`src/rtl/fetch_stage_pkg.sv`:
```
// Shared pipeline constants for the fetch stage: NOP/HALT encodings, opcode
// field bounds and the fetch FSM state encoding.
package fetch_stage_pkg;

  localparam logic [15:0] NOP_INSTR = 16'h0800;
  localparam logic [4:0]  OP_HALT   = 5'b00000;
  localparam int          OPC_HI    = 15;
  localparam int          OPC_LO    = 11;

  typedef enum logic {
    ST_RUN    = 1'b0,
    ST_HALTED = 1'b1
  } fetch_state_e;

  function automatic logic is_halt(input logic [15:0] instr);
    return (instr[OPC_HI:OPC_LO] == OP_HALT);
  endfunction

endpackage

```
`src/rtl/fetch_stage_pc_reg.sv`:
```
// Program counter register: async reset to RESET_PC, load-enable, and a
// next-value select between PC+2 and an externally supplied target.
module pc_reg #(
  parameter int               WIDTH    = 16,
  parameter logic [WIDTH-1:0] RESET_PC = '0
) (
  input  logic             clk,
  input  logic             rst,
  input  logic             load_en,
  input  logic             sel_target,
  input  logic [WIDTH-1:0] target,
  output logic [WIDTH-1:0] pc
);

  localparam logic [WIDTH-1:0] PC_STEP = {{(WIDTH-2){1'b0}}, 2'b10};

  logic [WIDTH-1:0] pc_r;
  logic [WIDTH-1:0] pc_next_s;

  // Next-PC select; the increment wraps modulo 2^WIDTH.
  always_comb begin
    pc_next_s = pc_r + PC_STEP;
    if (sel_target) begin
      pc_next_s = target;
    end else begin
      pc_next_s = pc_r + PC_STEP;
    end
  end

  // PC state register.
  always_ff @(posedge clk or posedge rst) begin
    if (rst) begin
      pc_r <= RESET_PC;
    end else if (load_en) begin
      pc_r <= pc_next_s;
    end
  end

  assign pc = pc_r;

endmodule

```
`src/rtl/fetch_stage.sv`:
```
// Instruction fetch stage with IF/ID register, RUN/HALTED FSM, stall and
// redirect handling. Optional perf counters under FETCH_PERF_CNT_EN.
module fetch_stage
  import fetch_stage_pkg::*;
#(
  parameter int               WIDTH    = 16,
  parameter logic [WIDTH-1:0] RESET_PC = 16'h0000
) (
  input  logic             clk,
  input  logic             rst,
  input  logic             insert_nop,
  input  logic             redirect,
  input  logic [WIDTH-1:0] redirect_pc,
  output logic [WIDTH-1:0] imem_addr,
  input  logic [WIDTH-1:0] imem_data,
  output logic [WIDTH-1:0] IF_ID_instr,
  output logic [WIDTH-1:0] IF_ID_pc_plus2,
  output logic             IF_ID_valid,
  output logic             halted
`ifdef FETCH_PERF_CNT_EN
  ,
  output logic [15:0]      stall_cnt,
  output logic [15:0]      flush_cnt
`endif
);

  localparam logic [WIDTH-1:0] PC_STEP    = {{(WIDTH-2){1'b0}}, 2'b10};
  localparam logic [WIDTH-1:0] ALIGN_MASK = {{(WIDTH-1){1'b1}}, 1'b0};

  fetch_state_e     state_r, next_state_s;
  logic [WIDTH-1:0] pc_s;
  logic [WIDTH-1:0] pc_plus2_s;
  logic [WIDTH-1:0] target_s;
  logic             pc_load_s;
  logic             pc_sel_target_s;
  logic             ifid_load_s;
  logic [WIDTH-1:0] ifid_instr_s;
  logic [WIDTH-1:0] ifid_pc2_s;
  logic             ifid_valid_s;
  logic [WIDTH-1:0] ifid_instr_r;
  logic [WIDTH-1:0] ifid_pc2_r;
  logic             ifid_valid_r;

  assign pc_plus2_s = pc_s + PC_STEP;
  assign target_s   = redirect_pc & ALIGN_MASK;

  pc_reg #(
    .WIDTH    (WIDTH),
    .RESET_PC (RESET_PC)
  ) u_pc_reg (
    .clk        (clk),
    .rst        (rst),
    .load_en    (pc_load_s),
    .sel_target (pc_sel_target_s),
    .target     (target_s),
    .pc         (pc_s)
  );

  // Next-state and IF/ID load decision, redirect > stall > halted > run.
  always_comb begin
    next_state_s    = state_r;
    pc_load_s       = 1'b0;
    pc_sel_target_s = 1'b0;
    ifid_load_s     = 1'b0;
    ifid_instr_s    = NOP_INSTR;
    ifid_pc2_s      = ifid_pc2_r;
    ifid_valid_s    = 1'b0;
    if (redirect) begin
      next_state_s    = ST_RUN;
      pc_load_s       = 1'b1;
      pc_sel_target_s = 1'b1;
      ifid_load_s     = 1'b1;
    end else if (insert_nop) begin
      next_state_s = state_r;
    end else begin
      case (state_r)
        ST_HALTED: begin
          ifid_load_s = 1'b1;
        end
        ST_RUN: begin
          ifid_load_s  = 1'b1;
          ifid_instr_s = imem_data;
          ifid_pc2_s   = pc_plus2_s;
          ifid_valid_s = 1'b1;
          // A fetched HALT is still handed to decode, but the PC parks on it.
          if (is_halt(imem_data)) begin
            next_state_s = ST_HALTED;
          end else begin
            pc_load_s = 1'b1;
          end
        end
        default: begin
          next_state_s = ST_RUN;
        end
      endcase
    end
  end

  // FSM state and IF/ID pipeline register.
  always_ff @(posedge clk or posedge rst) begin
    if (rst) begin
      state_r      <= ST_RUN;
      ifid_instr_r <= NOP_INSTR;
      ifid_pc2_r   <= '0;
      ifid_valid_r <= 1'b0;
    end else begin
      state_r <= next_state_s;
      if (ifid_load_s) begin
        ifid_instr_r <= ifid_instr_s;
        ifid_pc2_r   <= ifid_pc2_s;
        ifid_valid_r <= ifid_valid_s;
      end
    end
  end

  assign imem_addr      = pc_s;
  assign IF_ID_instr    = ifid_instr_r;
  assign IF_ID_pc_plus2 = ifid_pc2_r;
  assign IF_ID_valid    = ifid_valid_r;
  assign halted         = (state_r == ST_HALTED);

`ifdef FETCH_PERF_CNT_EN
  logic [15:0] stall_cnt_r;
  logic [15:0] flush_cnt_r;

  // Saturating stall/flush counters.
  always_ff @(posedge clk or posedge rst) begin
    if (rst) begin
      stall_cnt_r <= 16'h0000;
      flush_cnt_r <= 16'h0000;
    end else begin
      if (insert_nop && !redirect && (stall_cnt_r != 16'hFFFF)) begin
        stall_cnt_r <= stall_cnt_r + 16'h0001;
      end
      if (redirect && (flush_cnt_r != 16'hFFFF)) begin
        flush_cnt_r <= flush_cnt_r + 16'h0001;
      end
    end
  end

  assign stall_cnt = stall_cnt_r;
  assign flush_cnt = flush_cnt_r;
`endif

endmodule

```
`config.mk`:
```
export PLATFORM = asap7
export DESIGN_NAME = fetch_stage
export DESIGN_NICKNAME = d
export VERILOG_FILES = /design/src/rtl/fetch_stage_pkg.sv /design/src/rtl/fetch_stage_pc_reg.sv /design/src/rtl/fetch_stage.sv
export SDC_FILE = /design/constraint.sdc
export NUM_CORES = 1
export LEC_CHECK = 0
export BUFFER_PORTS_ARGS = -buffer_cell BUFx4_ASAP7_75t_R
export CORE_ASPECT_RATIO = 1.5
export CORE_UTILIZATION = 56
export CORNER = BC
export DETAILED_ROUTE_END_ITERATION = 16
export HOLD_SLACK_MARGIN = 15.0
export PLACE_DENSITY = 0.85
export SETUP_SLACK_MARGIN = 10.0
export SLEW_MARGIN = 20
export SYNTH_ARGS = -nofsm -noshare
export SYNTH_HDL_FRONTEND = slang
export SYNTH_SLANG_ARGS = --single-unit
```
`constraint.sdc`:
```
# times in ps, capacitances in fF
create_clock -name clk -period 440 [get_ports clk]
set_input_delay 110 -clock clk [delete_from_list [all_inputs] [get_ports clk]]
set_output_delay 110 -clock clk [all_outputs]
set_load 1 [all_outputs]
```
==> results.cfg, run 1 <==
[status]
status = completed

[drt]
drt_iter0_drc = 62
drt_first_pass_iters = 4
m3_length_um = 399
viasPerCell = 6.15
finalWirelength_um = 750
drc = 0
m2_length_um = 212
wl_m4_um = 91
topRoutingLayerUsed = M5
drtAntennaViolNets = 0
num_vias = 2725
wl_per_cell_um = 1.69

[clocking]
numCtsBuffers = 5
cts.sinks = 48
cts.path.max_buffers = 2
clk_pin_slew_ps = 29
clk_latency_ps = 40
cts_tree = built
cts_hold_buf = 0
htreeDepth = 2
clockRootBuffer = BUFx2
ctsResizeCount = 0
postCtsSetupRepairBufs = 0

[critical_path]
reg2reg_slack_ps = 194
critical_path.top_delay_family = simple AND/OR/NAND/NOR gates
rr_worst_depth = 5
crit_arrival_ps = 290
r2r_end = u_pc_reg.pc[15]
crit_fanout = 21
crit_type = primary input to register
worst-path-buf-inv = 2
required_ps = 467
critPathSlowestCell = AND3x1
worstSetupEndpointType = register
start_kind = primary input
slowest_delay_ps = 56
path_cells = BUFx4 -> INVx1 -> AND3x1 -> AND2x2 -> AND4x1 -> AO221x1
r2r-start = u_pc_reg.pc[4]

[pwr]
leakage_nw = 22.8
fin_total_pwr_mw = 0.368
power_density_nw_per_um2 = 7670
ir_drop_mv = 2.02

[place]
portBuffers = 82
globalplace.congestion = 0.540
hpwl_um = 586

[yosys]
yosysWarningCount = 1
synth_area_um2 = 35.6
syn_avg_cell_area_um2 = 0.143
yosysUniqueCellTypes = 27
syn-instance-count = 249
ys_seq_area_share_pct = 51.1
ys_ff_latch = 48

[final_layout]
layout-drive-gt1-share_pct = 36.2
multi_input_area_um2 = 13.9
layout_common_cells = BUFx4, INVx1, DFFASRHQNx1, TIEHIx1, AO21x1
n_fill_cell = 327
areaGrowthSynthToFinish_pct = 34.7
final_common_cell = BUFx4
num_antenna_cells = 0
seqCellArea_um2 = 18.2
largest_reg_flops = 16
fin_nets = 409

[floorplanning]
core_um2 = 61.2
die_w_um = 8.51
io_pins = 86
design.die.area_um2 = 100
std_cell_rows = 35
start_util_pct = 58.2
die_h_um = 11.8

[sta]
max_slew_margin_pct = 70.6
hold_violations = 0
final.period_utilization_pct = 59.9
clock.fmax_mhz = 3790
rsz0062_at_grt = no
tns_ps = 0
final_max_slew_viol_count = 0
finClkSkew_ps = 3.34
setup_viol = 0
final.min_clock_period_ps = 264
whs_ps = 47.8
tightestPinTransition_ps = 94.2

[hold_path]
min_to = IF_ID_valid
hp-class = register to register
min-delay-start = IF_ID_valid
whs_path_depth = 2

[global_routing]
grt_start_max_net_pins = 49
grt_usage_pct = 9.66
grt_pass1_wl_mm = 1.22
overflow = 0
first_global_vias = 2746

[flow_run]
max_cap_viol_count = 0
-- logic make-up (layout without fill, tap and decap cells) --
group	Yosys count	count (layout)	share of synthesized area, %
buf+inv	68	144	9.74
compound gates	60	60	18.6
flops	48	48	51.1
simple gates	60	60	15.3
xor+xnor	11	11	4.99
other cells	2	50	0.246
-- stage by stage --
stage               cells  cell area (µm²)  setup slack (ps)  utilization [%]
detailed placement    436             47.3               135             77.2
floorplan             297             37.7               182                -
global route          443             48.0               172             78.3
global placement      436             47.3               138             77.2
finish                443             48.0               176             78.3
CTS                   443             48.0               178             78.3
-- tightest hold or removal path, delay by kind of cell, from the launching register on --
kind             cells  cell delay, ps
and+or+nand+nor      2              18
DFF                  1              45
-- final cells by class --
cell class	instances	area share, %
multi-input cells	131	28.9
tie cells	50	4.56
flip-flops and latches	48	37.9
repair buffers	85	18.1
inverters	52	4.74
clock buffers	7	1.49
well taps	70	4.26
-- routing by layer --
layer,vias up,global-route usage (%)
M7,-,0
M3,200,21.1
M2,1450,18.0
M4,52,4.61
M5,0,3.60
M6,0,0
M1,1023,-
-- where the power goes --
group          switching (mW)  leakage [nW]  internal (mW)
logic                  0.0505          16.9         0.0725
clock network          0.0493         0.522         0.0360
registers              0.0123          5.38          0.147
-- synthesized netlist by cell type --
cell | count | area, µm²
AND4x1 | 1 | 0.102
AND3x1 | 8 | 0.700
TIEHIx1 | 1 | 0.0437
AO32x1 | 17 | 1.98
NOR2x1 | 5 | 0.437
OR5x1 | 3 | 0.350
OR3x1 | 12 | 1.05
XNOR2x1 | 1 | 0.175
BUFx3 | 2 | 0.175
AO22x1 | 3 | 0.394
NAND2x1 | 4 | 0.350
OA21x2 | 7 | 0.714
AO21x1 | 21 | 1.84
AO222x2 | 2 | 0.350
BUFx2 | 14 | 1.02
DFFASRHQNx1 | 48 | 18.2
XNOR2x2 | 10 | 1.60
OAI21x1 | 4 | 0.467
TIELOx1 | 1 | 0.0437
AO221x1 | 4 | 0.583
NAND3x1 | 1 | 0.160
OR2x2 | 6 | 0.525
AOI211x1 | 1 | 0.175
OA211x2 | 1 | 0.117
INVx1 | 52 | 2.27
AND2x2 | 17 | 1.49
OR4x1 | 3 | 0.306
-- worst max-delay path by stage --
| stage | endpoint | slack (ps) | cells after the start | from |
|---|---|---|---|---|
| 3_5_place_dp | u_pc_reg.pc[10] | 135 | 6 | insert_nop |
| 2_1_floorplan | u_pc_reg.pc[10] | 182 | 5 | imem_data[15] |
| 3_3_place_gp | u_pc_reg.pc[10] | 138 | 6 | insert_nop |
| 4_1_cts | u_pc_reg.pc[10] | 178 | 6 | insert_nop |
| 5_1_grt | u_pc_reg.pc[10] | 172 | 6 | insert_nop |
| 6_report | u_pc_reg.pc[10] | 176 | 6 | insert_nop |
No activity file was read; power rests on OpenSTA's default activity.
==> run 2, diff against run 1 <==
--- a/config.mk
+++ b/config.mk
@@ -7,11 +7,11 @@
 export LEC_CHECK = 0
 export BUFFER_PORTS_ARGS = -buffer_cell BUFx4_ASAP7_75t_R
 export CORE_ASPECT_RATIO = 1.5
-export CORE_UTILIZATION = 56
+export CORE_UTILIZATION = 47
 export CORNER = BC
 export DETAILED_ROUTE_END_ITERATION = 16
 export HOLD_SLACK_MARGIN = 15.0
-export PLACE_DENSITY = 0.85
+export PLACE_DENSITY = 0.76
 export SETUP_SLACK_MARGIN = 10.0
 export SLEW_MARGIN = 20
 export SYNTH_ARGS = -nofsm -noshare
==> constraint.sdc (replaced) <==
# times in ps, capacitances in fF
create_clock -name clk -period 236 [get_ports clk]
set_input_delay 59 -clock clk [delete_from_list [all_inputs] [get_ports clk]]
set_output_delay 59 -clock clk [all_outputs]
set_load 1 [all_outputs]
==> results.cfg, run 2 (same netlist as run 1, synthesis figures left out) <==
[status]
status = completed

[final_layout]
layout-drive-gt1-share_pct = 38.0
multi_input_area_um2 = 13.9
seqCellArea_um2 = 18.2
n_fill_cell = 416
num_antenna_cells = 0
layout_common_cells = BUFx4, INVx1, DFFASRHQNx1, TIEHIx1, AO21x1
largest_reg_flops = 16
fin_nets = 419
areaGrowthSynthToFinish_pct = 38.1
fin_area_um2 = 49.2
final_common_cell = BUFx4

[sta]
final.min_clock_period_ps = 215
final_max_slew_viol_count = 0
hold_violations = 0
tightestPinTransition_ps = 85.7
tns_ps = 0
clock.fmax_mhz = 4650
rsz0062_at_grt = no
setup_viol = 0
finClkSkew_ps = 4.55
fin_ws_ps = 21.1
final.period_utilization_pct = 91.1
max_slew_margin_pct = 73.2

[hold_path]
min_to = u_pc_reg.pc[13]
whs_path_depth = 2
min-delay-start = redirect_pc[13]
hp-class = primary input to register

[critical_path]
crit_arrival_ps = 244
reg2reg_slack_ps = 21
crit_type = register to register
r2r-start = u_pc_reg.pc[5]
worstSetupEndpointType = register
start_kind = register
r2r_end = u_pc_reg.pc[8]
required_ps = 266
rr_worst_depth = 6
crit_fanout = 7

[global_routing]
grt_pass1_wl_mm = 1.24
grt_usage_pct = 8.62
first_global_vias = 2716
overflow = 0
grt_start_max_net_pins = 31

[clocking]
clk_latency_ps = 42
clockRootBuffer = BUFx2
clk_pin_slew_ps = 32
cts.sinks = 48
numCtsBuffers = 5
postCtsSetupRepairBufs = 0
cts.path.max_buffers = 2
htreeDepth = 2
cts_tree = built
ctsResizeCount = 0
cts_hold_buf = 0

[drt]
wl_m4_um = 87
m2_length_um = 229
drt_first_pass_iters = 4
drc = 0
topRoutingLayerUsed = M5
num_vias = 2721
m3_length_um = 413
finalWirelength_um = 769
drtAntennaViolNets = 0
drt_iter0_drc = 50
wl_per_cell_um = 1.66
viasPerCell = 5.89

[floorplanning]
design.die.area_um2 = 115
start_util_pct = 47.8
die_h_um = 12.7
io_pins = 86
die_w_um = 9.11
core_um2 = 74.5
std_cell_rows = 39

[place]
pre_cts_ws_ps = 13.0
portBuffers = 82
globalplace.congestion = 0.547
post_dp_cell_area_um2 = 48.4
hpwl_um = 598

[pwr]
leakage_nw = 24.0
power_density_nw_per_um2 = 14200
ir_drop_mv = 4.15
pwr-share-comb_pct = 33.9
intPower_mw = 0.484
p_sw_mw = 0.216
pwr-share-clk_pct = 24.0
switching_share_pct = 30.9
p_seq_share_pct = 42.1

[flow_run]
max_cap_viol_count = 0
-- run 2: cell types whose count changed in the layout (fill, tap and decap cells not counted) --
cell,delta
BUFx3,+9
BUFx6f,+1
INVx3,+1
-- run 2: critical path, cell delays in order, from the launching register on --
cell and delay (ps):
DFFASRHQNx1 57, OR5x1 40, BUFx3 21, OR2x2 21, OR4x1 27, XNOR2x2 21, OA21x2 14
-- run 2: power by group through the flow --
stage	clock network, mW	registers, mW	logic [mW]
floorplan	0	0.301	0.137
global placement	0	0.302	0.237
detailed placement	0	0.302	0.239
CTS	0.169	0.295	0.240
global route	0.177	0.297	0.250
finish	0.168	0.295	0.238
-- run 2: metrics by stage --
step                      util (%)  hold slack, ps  power (mW)  cells
after global routing          66.1            27.4       0.723    462
final                         66.1            30.4       0.701    462
after detailed placement      65.0            46.9       0.541    454
after global placement        65.0            47.0       0.539    454
after floorplan                  -            43.8       0.438    297
after CTS                     66.1            29.5       0.704    462
-- run 2: final cells by class --
class | count | share of cell area, %
inverters | 52 | 4.62
well taps | 78 | 4.62
repair buffers | 95 | 19.6
clock inverters | 1 | 0.148
clock buffers | 7 | 1.45
tie cells | 50 | 4.44
multi-input cells | 131 | 28.2
flip-flops and latches | 48 | 37.0
-- run 2: worst max path at each step --
stage | startpoint | end | slack [ps] | depth (start not counted)
3_5_place_dp | imem_data[15] | u_pc_reg.pc[5] | 13 | 7
6_report | u_pc_reg.pc[5] | u_pc_reg.pc[8] | 21 | 6
4_1_cts | u_pc_reg.pc[5] | u_pc_reg.pc[8] | 21 | 6
2_1_floorplan | u_pc_reg.pc[4] | u_pc_reg.pc[15] | 14 | 7
5_1_grt | u_pc_reg.pc[5] | u_pc_reg.pc[8] | 15 | 6
3_3_place_gp | imem_data[15] | u_pc_reg.pc[5] | 14 | 7
-- run 2: per-layer routing --
layer | track usage [%] | vias to the layer above
M1 | - | 1044
M2 | 15.8 | 1443
M3 | 18.8 | 187
M4 | 3.93 | 47
M5 | 3.51 | 0
M6 | 0 | 0
M7 | 0 | -
